--- src/rtl/hamming_decode.sv ---
// rtl/hamming_decode.sv - two-stage Hamming single-error-correcting decoder
//
// Purpose: recovers a data_width payload from an encoding_width Hamming
// codeword. Bit index b of the codeword holds Hamming position b+1. The
// power-of-two positions carry parity, and the payload fills the other
// positions LSB first.
//   Stage 1 registers the syndrome and the payload positions of the word.
//   Stage 2 corrects the payload, classifies the error and registers the outputs.
// Optional feature macro: HAMMING_DECODE_ERR_CNT_EN adds a saturating error
// counter (ports clr_count, err_count).
//
// Ports:
//   clk               in   single clock, rising edge
//   rstb              in   synchronous active-high reset
//   encoded_data      in   codeword from the upstream encoder
//   valid_in          in   encoded_data qualifier, no backpressure
//   clr_count         in   (macro only) synchronous clear of err_count
//   err_count         out  (macro only) count of errored output words, saturating
//   raw_data          out  corrected payload
//   valid_out         out  qualifier for raw_data, syndrome and flags
//   syndrome          out  syndrome of the output word
//   err_corrected     out  single-bit error found and corrected
//   err_uncorrectable out  syndrome points outside the codeword
module hamming_decode #(
  parameter int data_width     = 16,
  parameter int encoding_width = 21
) (
  input  logic                                 clk,
  input  logic                                 rstb,
  input  logic [encoding_width-1:0]            encoded_data,
  input  logic                                 valid_in,
`ifdef HAMMING_DECODE_ERR_CNT_EN
  input  logic                                 clr_count,
  output logic [15:0]                          err_count,
`endif
  output logic [data_width-1:0]                raw_data,
  output logic                                 valid_out,
  output logic [encoding_width-data_width-1:0] syndrome,
  output logic                                 err_corrected,
  output logic                                 err_uncorrectable
);

  localparam int p_w = encoding_width - data_width;

  // This function gives the Hamming position (1-based) that carries payload bit j.
  // Payload bits skip every power-of-two position.
  function automatic int data_pos(input int j);
    int k;
    k = 0;
    for (int p = 1; p <= encoding_width; p++) begin
      if ((p & (p - 1)) != 0) begin
        if (k == j) return p;
        k++;
      end
    end
    return 0;
  endfunction

  logic [p_w-1:0]        syn_in;
  logic [data_width-1:0] payload_in;
  logic [p_w-1:0]        syn1;
  logic [data_width-1:0] payload1;
  logic                  valid1;
  logic [data_width-1:0] payload_fix;
  logic                  corr_c;
  logic                  unc_c;

  // Syndrome bit i is the parity of every position whose index has bit i set.
  for (genvar i = 0; i < p_w; i++) begin : g_syn
    logic [encoding_width-1:0] term;
    for (genvar b = 0; b < encoding_width; b++) begin : g_bit
      if ((((b + 1) >> i) & 1) == 1) begin : g_on
        assign term[b] = encoded_data[b];
      end else begin : g_off
        assign term[b] = 1'b0;
      end
    end
    assign syn_in[i] = ^term;
  end

  // Parity positions are consumed by the syndrome. Only payload positions
  // go on to stage 2. A flip at a parity position therefore leaves the
  // payload unchanged.
  for (genvar j = 0; j < data_width; j++) begin : g_data
    localparam int pos = data_pos(j);
    assign payload_in[j]  = encoded_data[pos-1];
    assign payload_fix[j] = payload1[j] ^ (syn1 == p_w'(pos));
  end

  assign corr_c = (syn1 != '0) && (int'(syn1) <= encoding_width);
  assign unc_c  = (syn1 != '0) && !corr_c;

  always_ff @(posedge clk) begin
    if (rstb) begin
      valid1   <= 1'b0;
      syn1     <= '0;
      payload1 <= '0;
    end else begin
      valid1 <= valid_in;
      if (valid_in) begin
        syn1     <= syn_in;
        payload1 <= payload_in;
      end
    end
  end

  // The flags follow valid_out. raw_data and syndrome keep the last valid word.
  always_ff @(posedge clk) begin
    if (rstb) begin
      valid_out         <= 1'b0;
      raw_data          <= '0;
      syndrome          <= '0;
      err_corrected     <= 1'b0;
      err_uncorrectable <= 1'b0;
    end else begin
      valid_out <= valid1;
      if (valid1) begin
        raw_data          <= payload_fix;
        syndrome          <= syn1;
        err_corrected     <= corr_c;
        err_uncorrectable <= unc_c;
      end else begin
        err_corrected     <= 1'b0;
        err_uncorrectable <= 1'b0;
      end
    end
  end

`ifdef HAMMING_DECODE_ERR_CNT_EN
  // The counter advances on the edge that ends an errored output cycle.
  // Clear takes priority over a same-cycle increment.
  always_ff @(posedge clk) begin
    if (rstb || clr_count) begin
      err_count <= '0;
    end else if (valid_out && (err_corrected || err_uncorrectable) &&
                 (err_count != 16'hFFFF)) begin
      err_count <= err_count + 16'd1;
    end
  end
`endif

endmodule
--- config.mk ---
export PLATFORM = asap7
export DESIGN_NAME = hamming_decode
export DESIGN_NICKNAME = d
export VERILOG_FILES = /design/src/rtl/hamming_decode.sv
export SDC_FILE = /design/constraint.sdc
export NUM_CORES = 1
export LEC_CHECK = 0
export BUFFER_PORTS_ARGS = -buffer_cell BUFx2_ASAP7_75t_R
export CAP_MARGIN = 10
export CORE_ASPECT_RATIO = 0.75
export CORE_MARGIN = 0.5
export CORE_UTILIZATION = 41
export CORNER = WC
export CTS_BUF_LIST = BUFx8_ASAP7_75t_R BUFx16f_ASAP7_75t_R
export DETAILED_ROUTE_END_ITERATION = 16
export PLACE_DENSITY = 0.66
export SYNTH_ARGS = -nofsm -noshare
export SYNTH_HDL_FRONTEND = slang
export SYNTH_SLANG_ARGS = --single-unit
--- constraint.sdc ---
# times in ps, capacitances in fF
create_clock -name clk -period 765 [get_ports clk]
set_input_delay 153 -clock clk [delete_from_list [all_inputs] [get_ports clk]]
set_output_delay 153 -clock clk [all_outputs]
set_load 0.5 [all_outputs]
==> results by group, run 1 <==
Setup path
  – Reg2reg end: raw_data[14]$_SDFFE_PP0P_
  – CP endpoint kind: flop
  – Critical register-to-register path startpoint: syn1[3]$_SDFFE_PP0P_
  – Worst setup SP type: input pin
  – Crit path cell chain: BUFx2 -> INVx1 -> AND2x2 -> NAND3x1 -> NAND3x1
  – Worst Path Arrival: between 400 and 500 ps
  – Worst path required time: approximately 810 ps
  – Buf/Inv on CP: 2
  – Crit-path leading delay family: buffers and inverters
  – Most frequent CP cell: NAND3x1
  – Worst path slowest cell: INVx1
  – Worst-path fanout max: 26
  – R2r setup slk: 357 ps
  – CP peak stage delay: 134 ps
  – R2R depth: 5
  – Worst Setup Path Type: in -> reg

Synthesis
  – Netlist cell types: 24
  – Syn Nets: 320
  – Synth Area per Inst: around 0.13 sq um
  – Yosys warnings: 1
  – Cell area after synthesis: 38.6 sq um
  – Asr flop ratio synth: 0%
  – Share of the synthesized area in the top cell type: between 30% and 40%
  – Gate Count Post-Synth: 296
  – Area leader, netlist: DFFHQNx1
  – Most common cell in the netlist: DFFHQNx1
  – Synth top cells by count: DFFHQNx1, NAND2x1, BUFx2
  – Seq cells post-synth: 46
  – Top_reg_cell synth: DFFHQNx1
  – Ranking of synthesized cells by area: DFFHQNx1, XNOR2x1, NAND2x1, OA211x2, XNOR2x2
  – Sequential area share after synthesis: about a third

Route
  – M2 WL: a little under 300 microns
  – Via count: roughly 2200
  – Final wirelength: between 500 and 600 microns
  – Via/cell ratio: about 6.0
  – Wire length per cell: 1.55 microns
  – DRC: 0
  – M3 WL: 221 microns
  – Routed length on M4: around 43 microns
  – Routed Antenna Nets: 0
  – First-pass DRT Iterations: 4
  – Initial DRC Count: just over 50

Die
  – Standard-cell rows: 30
  – Io pins: 48
  – Initial Util: 42.8%
  – Die Height: between 9 and 10 microns
  – Die width: 12.2 microns
  – Core Area: 90.1 sq um
  – Die area: 115 sq um

Power and ir drop
  – Sequential share of power: a little under half
  – Clock share of power: a little under a third
  – Leak: between 400 and 500 nW
  – Switching Fraction: about 27%
  – Internal: ~0.10 mW
  – PD cells: between 3000 and 4000 mW/mm^2
  – Psw: just under 0.04 mW
  – Peak VDD IR: between 1500 and 2000 uV
  – Combinational Power Share: 22.8%

Clock tree
  – Post-CTS Setup Bufs: 0
  – Clock tree buffer depth: 2
  – CTS tree: done
  – CTS Buf Count: 5
  – Post-cts repair resize count: 0
  – Sink Count: 46
  – Hold buffer count at cts: 0
  – Htree depth: 2
  – Clock root buffer: BUFx8
  – Clock latency on the worst-skew pair: about 70 ps
  – Worst-path clk slew: about 27 ps

Placement
  – Post-detail-place hpwl: ~450 microns
  – IO buf count: 47
  – Placed insts: about 360
  – Routability cong.: around 0.54

Final layout
  – P&R area growth vs syn: 8.84%
  – NumNets Final: around 330
  – Share of cells above drive strength 1: between 40% and 50%
  – ANT cells: 0
  – Finished Layout Cells: 370

STA
  – Highest Clock Rate: 2340 MHz
  – Min cycle time layout: 428 ps
  – Final hold viol count: 0
  – Slew HR: a little over a quarter
  – Final setup vio count: 0
  – TNS Setup: 0 ps
  – Slew @ Worst Pin: 234 ps
  – Final period utilization: a little under three fifths
  – RSZ-0062 raised after global routing: no
  – Clock Skew: between 4 and 5 ps
  – Slew Limit Fails: 0

Global route
  – Grt ovf: 0
  – Aggregate global-route resource usage: under 10%
  – First-pass GRT wire length: about 920 microns
  – Number of global-route vias before repair: between 1500 and 2000
  – Largest net degree at the start of global routing: 40

Status
  – Status: complete, no violations

Worst hold path
  – HP Class: in -> reg
  – WHS Path Cells: 2
  – Hold Path End: syn1[1]$_SDFFE_PP0P_
  – Worst hold start: valid_in

Run
  – Max Cap Violations: 0
==> worst register-to-register path, delay by kind of cell (launching register included) <==
family / cells / stage delay (ps)
buffers and inverters: 1 / 67
AO/OA/AOI/OAI: 1 / 40
XOR/XNOR: 1 / 38
flip-flops: 1 / 135
AND/OR/NAND/NOR: 2 / 106
==> logic make-up (layout without fill, tap and decap cells) <==
logic type / Yosys count / count (layout) / synth area share, %
simple gates: 84 / 84 / 20.2
buf+inv: 75 / 89 / 12.2
xor+xnor: 47 / 47 / 20.4
compound gates: 44 / 44 / 12.5
flops: 46 / 46 / 34.7
==> power by group through the flow <==
stage | Clock, mW | Sequential [mW] | Combinational (mW)
finish | 0.0444 | 0.0669 | 0.0329
global route | 0.0468 | 0.0673 | 0.0345
CTS | 0.0449 | 0.0670 | 0.0331
detailed placement | 0 | 0.0689 | 0.0331
global placement | 0 | 0.0689 | 0.0330
floorplan | 0 | 0.0653 | 0.0336
==> how the worst max path moves through the flow <==
| stage | cells after the start | to | startpoint | slack, ps |
|---|---|---|---|---|
| 2_1_floorplan | 5 | syn1[0]$_SDFFE_PP0P_ | encoded_data[6] | 371 |
| 3_3_place_gp | 5 | syn1[0]$_SDFFE_PP0P_ | rstb | 264 |
| 3_5_place_dp | 5 | syn1[0]$_SDFFE_PP0P_ | rstb | 262 |
| 4_1_cts | 5 | syn1[0]$_SDFFE_PP0P_ | rstb | 340 |
| 5_1_grt | 5 | syn1[0]$_SDFFE_PP0P_ | rstb | 320 |
| 6_report | 5 | syn1[0]$_SDFFE_PP0P_ | rstb | 337 |
==> final cells by class <==
cell class | instances | area (sq um)
Sequential cell | 46 | 13.4
Multi-Input combinational cell | 175 | 20.5
Fill cell | 474 | 48.1
Timing Repair Buffer | 48 | 3.50
Tap cell | 60 | 1.75
Inverter | 33 | 1.49
Clock inverter | 2 | 0.160
Clock buffer | 6 | 1.20
==> layer usage <==
layer  share of wire, %  up-vias  global-route usage [%]
M3                   39      114                    9.30
M1                    -      918                       -
M5                  2.3        3                    1.50
M4                  7.5       21                    2.40
M2                   51     1156                    17.8
M6                 0.52        0                       0
M7                    0        -                       0
==> cell usage in the layout (no fill, tap or decap), drive strengths merged, types with 2 or more instances in the layout <==
master	Yosys	layout
XOR2	9	9
NOR2	18	18
AO21	2	2
OA211	24	24
AND4	3	3
NAND3	2	2
OA21	17	17
OR4	7	7
XNOR2	38	38
OR3	4	4
INV	33	35
AND5	2	2
OR5	4	4
NAND2	41	41
BUF	42	54
DFFHQN	46	46
==> registers in the layout (all words and copies together) (netlist names) <==
| name | flops |
|---|---|
| err_uncorrectable | 1 |
| raw_data | 16 |
| valid1 | 1 |
| syndrome | 5 |
| valid_out | 1 |
| payload1 | 16 |
| err_corrected | 1 |
| syn1 | 5 |
==> through the flow <==
step / setup slack (ps) / cell area (sq um) / util (%) / total power [mW] / hold WS, ps
final: 337 / 42.0 / 46.6 / 0.144 / 111
after global placement: 264 / 40.7 / 45.1 / 0.102 / 119
after global routing: 320 / 42.0 / 46.6 / 0.149 / 111
after floorplan: 371 / 38.6 / - / 0.0989 / 116
after CTS: 340 / 42.0 / 46.6 / 0.145 / 110
after detailed placement: 262 / 40.7 / 45.1 / 0.102 / 119
(Power assumes the default switching activity.)
==> run 2, diff against run 1 <==
==> constraint.sdc (replaced) <==
# times in ps, capacitances in fF
create_clock -name clk -period 420 [get_ports clk]
set_input_delay 84 -clock clk [delete_from_list [all_inputs] [get_ports clk]]
set_output_delay 84 -clock clk [all_outputs]
set_load 0.5 [all_outputs]
==> results by group, run 2 (synthesis results as in run 1) <==
Final layout
  – Post-layout util: 47.2% (+0.52 points)
  – NumNets Final: 341 (+2.4%)
  – Most common cell after layout, fill and taps aside: BUFx2
  – Most frequent cells in the layout: BUFx2, DFFHQNx1, NAND2x1
  – Finished Layout Cells: 378 (+2.2%)
  – Share of cells above drive strength 1: 42.1% (+1.2 points)
  – P&R area growth vs syn: 10.0%
  – ANT cells: 0 (unchanged)
  – Largest regs: payload1: 16 flops, raw_data: 16 flops

Setup path
  – Worst-path fanout max: 8 (-69%)
  – CP peak stage delay: 113 ps (-21 ps)
  – Reg2reg end: raw_data[14]$_SDFFE_PP0P_
  – Worst Setup Path Type: reg -> reg
  – Worst setup SP type: flop
  – Worst Path Arrival: 407 ps (-68 ps)
  – Critical Path Start: syn1[3]$_SDFFE_PP0P_
  – Worst path slowest cell: DFFHQNx1
  – R2R depth: 5 (unchanged)
  – Crit path cell chain: INVx1 -> OR5x1 -> XNOR2x1 -> OA21x2 -> NOR2x1
  – Worst path required time: 465 ps (-347 ps)
  – CP endpoint: raw_data[14]$_SDFFE_PP0P_
  – Critical register-to-register path startpoint: syn1[3]$_SDFFE_PP0P_
  – CP endpoint kind: flop
  – R2r setup slk: 58 ps (-299 ps)

Route
  – Initial DRC Count: 35 (-31%)
  – Wire length per cell: 1.56 microns (+0.96%)
  – DRC: 0 (unchanged)
  – Via count: 2238 (+1.2%)
  – Final wirelength: 591 microns (+3.1%)
  – M2 WL: 300 microns (+3.4%)
  – Via/cell ratio: 5.92 (-0.97%)
  – M3 WL: 232 microns (+5.0%)
  – Routed Antenna Nets: 0 (unchanged)
  – First-pass DRT Iterations: 2 (-2)
  – Routed length on M4: 41 microns (-4.7%)

Clock tree
  – CTS Buf Count: 5 (unchanged)
  – Clock root buffer: BUFx8
  – Htree depth: 2 (unchanged)
  – Post-cts repair resize count: 0 (unchanged)
  – Clock tree buffer depth: 2 (unchanged)
  – CTS tree: done
  – Post-CTS Setup Bufs: 0 (unchanged)
  – Sink Count: 46 (unchanged)
  – Clock latency on the worst-skew pair: 69 ps (about the same)
  – Hold buffer count at cts: 0 (unchanged)
  – Worst-path clk slew: 25 ps (-2 ps)

Die
  – Die area: 115 sq um (unchanged)
  – Standard-cell rows: 30 (unchanged)
  – Core Area: 90.1 sq um (unchanged)
  – Die Height: 9.40 microns (unchanged)
  – Io pins: 48 (unchanged)
  – Die width: 12.2 microns (unchanged)
  – Initial Util: 42.8% (unchanged)

Global route
  – First-pass GRT wire length: 976 microns (+6.7%)
  – Number of global-route vias before repair: 2059 (+6.6%)
  – Grt ovf: 0 (unchanged)
  – Largest net degree at the start of global routing: 33 (-18%)
  – Aggregate global-route resource usage: 6.73% (+0.46 points)

Run
  – Max Cap Violations: 0 (unchanged)

Placement
  – Pre-CTS setup slack: 50.8 ps (-211 ps)
  – Routability cong.: 0.542 (+0.54%)
  – Placed insts: 370 (+2.2%)
  – Post-detail-place hpwl: 484 microns (+7.1%)
  – IO buf count: 47 (unchanged)

STA
  – Slew @ Worst Pin: 158 ps (-75.8 ps)
  – RSZ-0062 raised after global routing: no
  – Final period utilization: between 80% and 90%
  – Highest Clock Rate: 2770 MHz
  – Clock Skew: 4.27 ps (-0.326 ps)
  – Final setup margin: 58.4 ps (-279 ps)
  – Slew HR: 50.5% (+24 points)
  – Final setup vio count: 0 (unchanged)
  – Min cycle time layout: 362 ps
  – Final hold viol count: 0 (unchanged)
  – TNS Setup: 0 ps (unchanged)
  – Slew Limit Fails: 0 (unchanged)

Worst hold path
  – Worst hold start: valid_in
  – WHS Path Cells: 2 (unchanged)
  – HP Class: in -> reg

Status
  – Status: complete, no violations

Power and ir drop
  – Total Power: 0.254 mW (+76%)
  – Internal: 0.185 mW (+77%)
  – Peak VDD IR: 2820 uV (+70%)
  – Combinational Power Share: 25.5% (+2.7 points)
  – Psw: 0.0692 mW (+76%)
  – Clock share of power: 27.8% (-3.0 points)
  – Sequential share of power: 46.7% (+0.3 points)
  – Leak: 483 nW (+1.1%)
  – Switching Fraction: 27.2% (about the same)
  – PD cells: 5980 mW/mm^2 (+74%)
run 2: worst max-delay path: cells and delay by family (launching register included):
kind,cells,cell delay (ps)
simple gates,2,101
flops,1,113
xor+xnor,1,36
buf+inv,1,50
compound gates,1,39
run 2: worst min-delay path by stage:
stage	to	slack, ps
floorplan	syn1[1]$_SDFFE_PP0P_	78
global placement	raw_data[5]$_SDFFE_PP0P_	116
detailed placement	raw_data[7]$_SDFFE_PP0P_	118
CTS	syn1[1]$_SDFFE_PP0P_	43
global route	syn1[1]$_SDFFE_PP0P_	46
finish	syn1[1]$_SDFFE_PP0P_	45
run 2: power groups by stage:
stage	logic, mW	registers [mW]	clock network, mW
6_report	0.0649	0.119	0.0706
5_1_grt	0.0681	0.119	0.0747
4_1_cts	0.0653	0.119	0.0715
3_5_place_dp	0.0652	0.122	0
3_3_place_gp	0.0649	0.122	0
2_1_floorplan	0.0610	0.119	0
run 2: final cells by class:
| cell class | instances | area [sq um] |
|---|---|---|
| Clock inverter | 2 | 0.102 |
| Multi-Input combinational cell | 175 | 20.5 |
| Timing Repair Buffer | 56 | 4.17 |
| Fill cell | 457 | 47.6 |
| Inverter | 33 | 1.49 |
| Sequential cell | 46 | 13.4 |
| Clock buffer | 6 | 1.05 |
| Tap cell | 60 | 1.75 |
run 2: per-layer routing:
metal,global-route usage [%],vias to the layer above,share of wire (%)
M7,0,-,0
M6,0,0,0
M5,1.65,0,2.7
M4,2.54,24,6.9
M3,10.6,98,39
M2,18.4,1180,51
M1,-,936,-
run 2: through the flow:
step / hold slack, ps / instance area, sq um
4_1_cts: 43.3 / 42.5
5_1_grt: 46.5 / 42.5
6_report: 44.8 / 42.5
2_1_floorplan: 78.1 / 38.6
3_5_place_dp: 118 / 41.3
3_3_place_gp: 116 / 41.3
==> run 3, diff against run 2 <==
--- a/config.mk
+++ b/config.mk
@@ -5,7 +5,7 @@
 export SDC_FILE = /design/constraint.sdc
 export NUM_CORES = 1
 export LEC_CHECK = 0
-export BUFFER_PORTS_ARGS = -buffer_cell BUFx2_ASAP7_75t_R
+export BUFFER_PORTS_ARGS = -buffer_cell BUFx4_ASAP7_75t_R
 export CAP_MARGIN = 10
 export CORE_ASPECT_RATIO = 0.75
 export CORE_MARGIN = 0.5
==> results by group, run 3 (synthesis results as in run 1) <==
Power and ir drop
  – Psw: 0.0694 mW (+0.35%)
  – Sequential share of power: 46.1% (-0.6 points)
  – Leak: 539 nW (+12%)
  – Clock share of power: 27.4% (-0.4 points)
  – Internal: 0.188 mW (+1.7%)
  – PD cells: 5880 mW/mm^2 (-1.8%)
  – Combinational Power Share: 26.5% (+1.0 points)
  – Peak VDD IR: 3120 uV (+11%)
  – Switching Fraction: 26.9% (-0.26 points)

Setup path
  – Critical Path Start: syn1[2]$_SDFFE_PP0P_
  – Critical register-to-register path startpoint: syn1[2]$_SDFFE_PP0P_
  – Worst-path fanout max: 10 (+2)
  – Worst Setup Path Type: reg -> reg
  – Worst Path Arrival: 408 ps (about the same)
  – CP peak stage delay: 132 ps (+19 ps)
  – Crit path cell chain: INVx3 -> OR5x1 -> XNOR2x1 -> OA21x2 -> NOR2x1
  – Buf/Inv on CP: 1 (unchanged)
  – Crit-path leading delay family: flip-flops
  – Worst setup SP type: flop
  – CP endpoint kind: flop
  – Worst path required time: 465 ps (about the same)
  – Worst path slowest cell: DFFHQNx1

Die
  – Io pins: 48 (unchanged)
  – Core Area: 90.1 sq um (unchanged)
  – Standard-cell rows: 30 (unchanged)
  – Die width: 12.2 microns (unchanged)
  – Die area: 115 sq um (unchanged)
  – Initial Util: 42.8% (unchanged)
  – Die Height: 9.40 microns (unchanged)

Global route
  – Aggregate global-route resource usage: 6.71% (-0.019 points)
  – Largest net degree at the start of global routing: 33 (unchanged)
  – First-pass GRT wire length: 977 microns (+0.10%)
  – Grt ovf: 0 (unchanged)
  – Number of global-route vias before repair: 2106 (+2.3%)

Clock tree
  – Sink Count: 46 (unchanged)
  – Worst-path clk slew: 25 ps (about the same)
  – Post-CTS Setup Bufs: 0 (unchanged)
  – Htree depth: 2 (unchanged)
  – Clock root buffer: BUFx8
  – CTS Buf Count: 5 (unchanged)
  – Post-cts repair resize count: 0 (unchanged)
  – Clock latency on the worst-skew pair: 68 ps (about the same)
  – CTS tree: done
  – Hold buffer count at cts: 0 (unchanged)
  – Clock tree buffer depth: 2 (unchanged)

Final layout
  – NumNets Final: 341 (unchanged)
  – Post-layout util: 48.7% (+1.5 points)
  – Most frequent cells in the layout: BUFx4, DFFHQNx1, NAND2x1
  – Most common cell after layout, fill and taps aside: BUFx4
  – Finished Layout Cells: 378 (unchanged)
  – Largest regs: payload1: 16 flops, raw_data: 16 flops
  – ANT cells: 0 (unchanged)
  – P&R area growth vs syn: 13.6%
  – Share of cells above drive strength 1: 41.8% (-0.31 points)
  – Fill cells: 492 (+7.7%)

STA
  – Final hold viol count: 0 (unchanged)
  – Final setup vio count: 0 (unchanged)
  – Min cycle time layout: 363 ps (+1.12 ps)
  – Slew HR: 51.1% (+0.62 points)
  – Highest Clock Rate: 2760 MHz (-0.31%)
  – Slew @ Worst Pin: 156 ps (-1.98 ps)
  – Final hold slack: 44.2 ps (-0.582 ps)
  – Slew Limit Fails: 0 (unchanged)
  – TNS Setup: 0 ps (unchanged)
  – Final period utilization: 86.4% (+0.27 points)
  – RSZ-0062 raised after global routing: no
  – Clock Skew: 3.90 ps (-0.375 ps)

Placement
  – Post-detail-place hpwl: 472 microns (-2.6%)
  – Routability cong.: 0.532 (-1.7%)
  – IO buf count: 47 (unchanged)
  – Placed insts: 370 (unchanged)

Route
  – Via/cell ratio: 5.88 (-0.63%)
  – Via count: 2224 (-0.63%)
  – Wire length per cell: 1.56 microns (-0.34%)
  – Routed Antenna Nets: 0 (unchanged)
  – First-pass DRT Iterations: 2 (unchanged)
  – DRC: 0 (unchanged)
  – Initial DRC Count: 45 (+29%)
  – Final wirelength: 589 microns (-0.34%)

Worst hold path
  – HP Class: in -> reg
  – Worst hold start: valid_in

Status
  – Status: complete, no violations

Run
  – Max Cap Violations: 0 (unchanged)
[run 3: changes by cell type in the layout (fill, tap and decap cells not counted)]
cell	delta
BUFx2	-47
INVx2	-1
BUFx4	+47
INVx1	+1
[run 3: through the flow]
step | power, mW | setup WS [ps] | cell area, sq um
after CTS | 0.259 | 60.1 | 43.8
after global placement | 0.190 | 46.7 | 42.7
final | 0.258 | 57.3 | 43.8
after floorplan | 0.180 | 94.7 | 38.6
after global routing | 0.265 | 45.9 | 43.8
after detailed placement | 0.190 | 44.6 | 42.7
[run 3: path summary, 6_finish.rpt]
kind	cells past startpoint	slack [ps]	to
max	5	57	raw_data[6]$_SDFFE_PP0P_
min reg2reg	4	117	raw_data[5]$_SDFFE_PP0P_
min	2	44	syn1[1]$_SDFFE_PP0P_
max reg2reg	5	57	raw_data[6]$_SDFFE_PP0P_
[run 3: routing by layer]
layer  GRT usage (%)  vias up  share of wire (%)  routed length, microns
M5              1.68        0                2.2                      13
M4              2.54       20                6.6                      39
M3              10.9       88                 41                     242
M7                 0        -                  0                       0
M1                 -      938                  -                       -
M2              17.9     1178                 50                     294
M6                 0        0                  0                       0
[run 3: worst reg2reg max path: stages, from the launching register on]
cell      delay [ps]
DFFHQNx1         132
INVx3             35
OR5x1             84
XNOR2x1           36
OA21x2            39
NOR2x1            14
[run 3: power by group through the flow]
stage                     combinational (mW)  clock [mW]  sequential (mW)
after detailed placement              0.0684           0            0.122
after floorplan                       0.0610           0            0.119
final                                 0.0682      0.0707            0.119
after global routing                  0.0716      0.0742            0.119
after CTS                             0.0685      0.0718            0.119
after global placement                0.0681           0            0.122
[run 3: layout make-up]
cell class	instances	area (sq um)	share of cell area, %
Multi-Input combinational cell	175	20.5	46.8
Sequential cell	46	13.4	30.6
Timing Repair Buffer	56	5.54	12.6
Tap cell	60	1.75	3.99
Inverter	33	1.49	3.39
Clock buffer	6	1.05	2.39
Clock inverter	2	0.0875	0.200
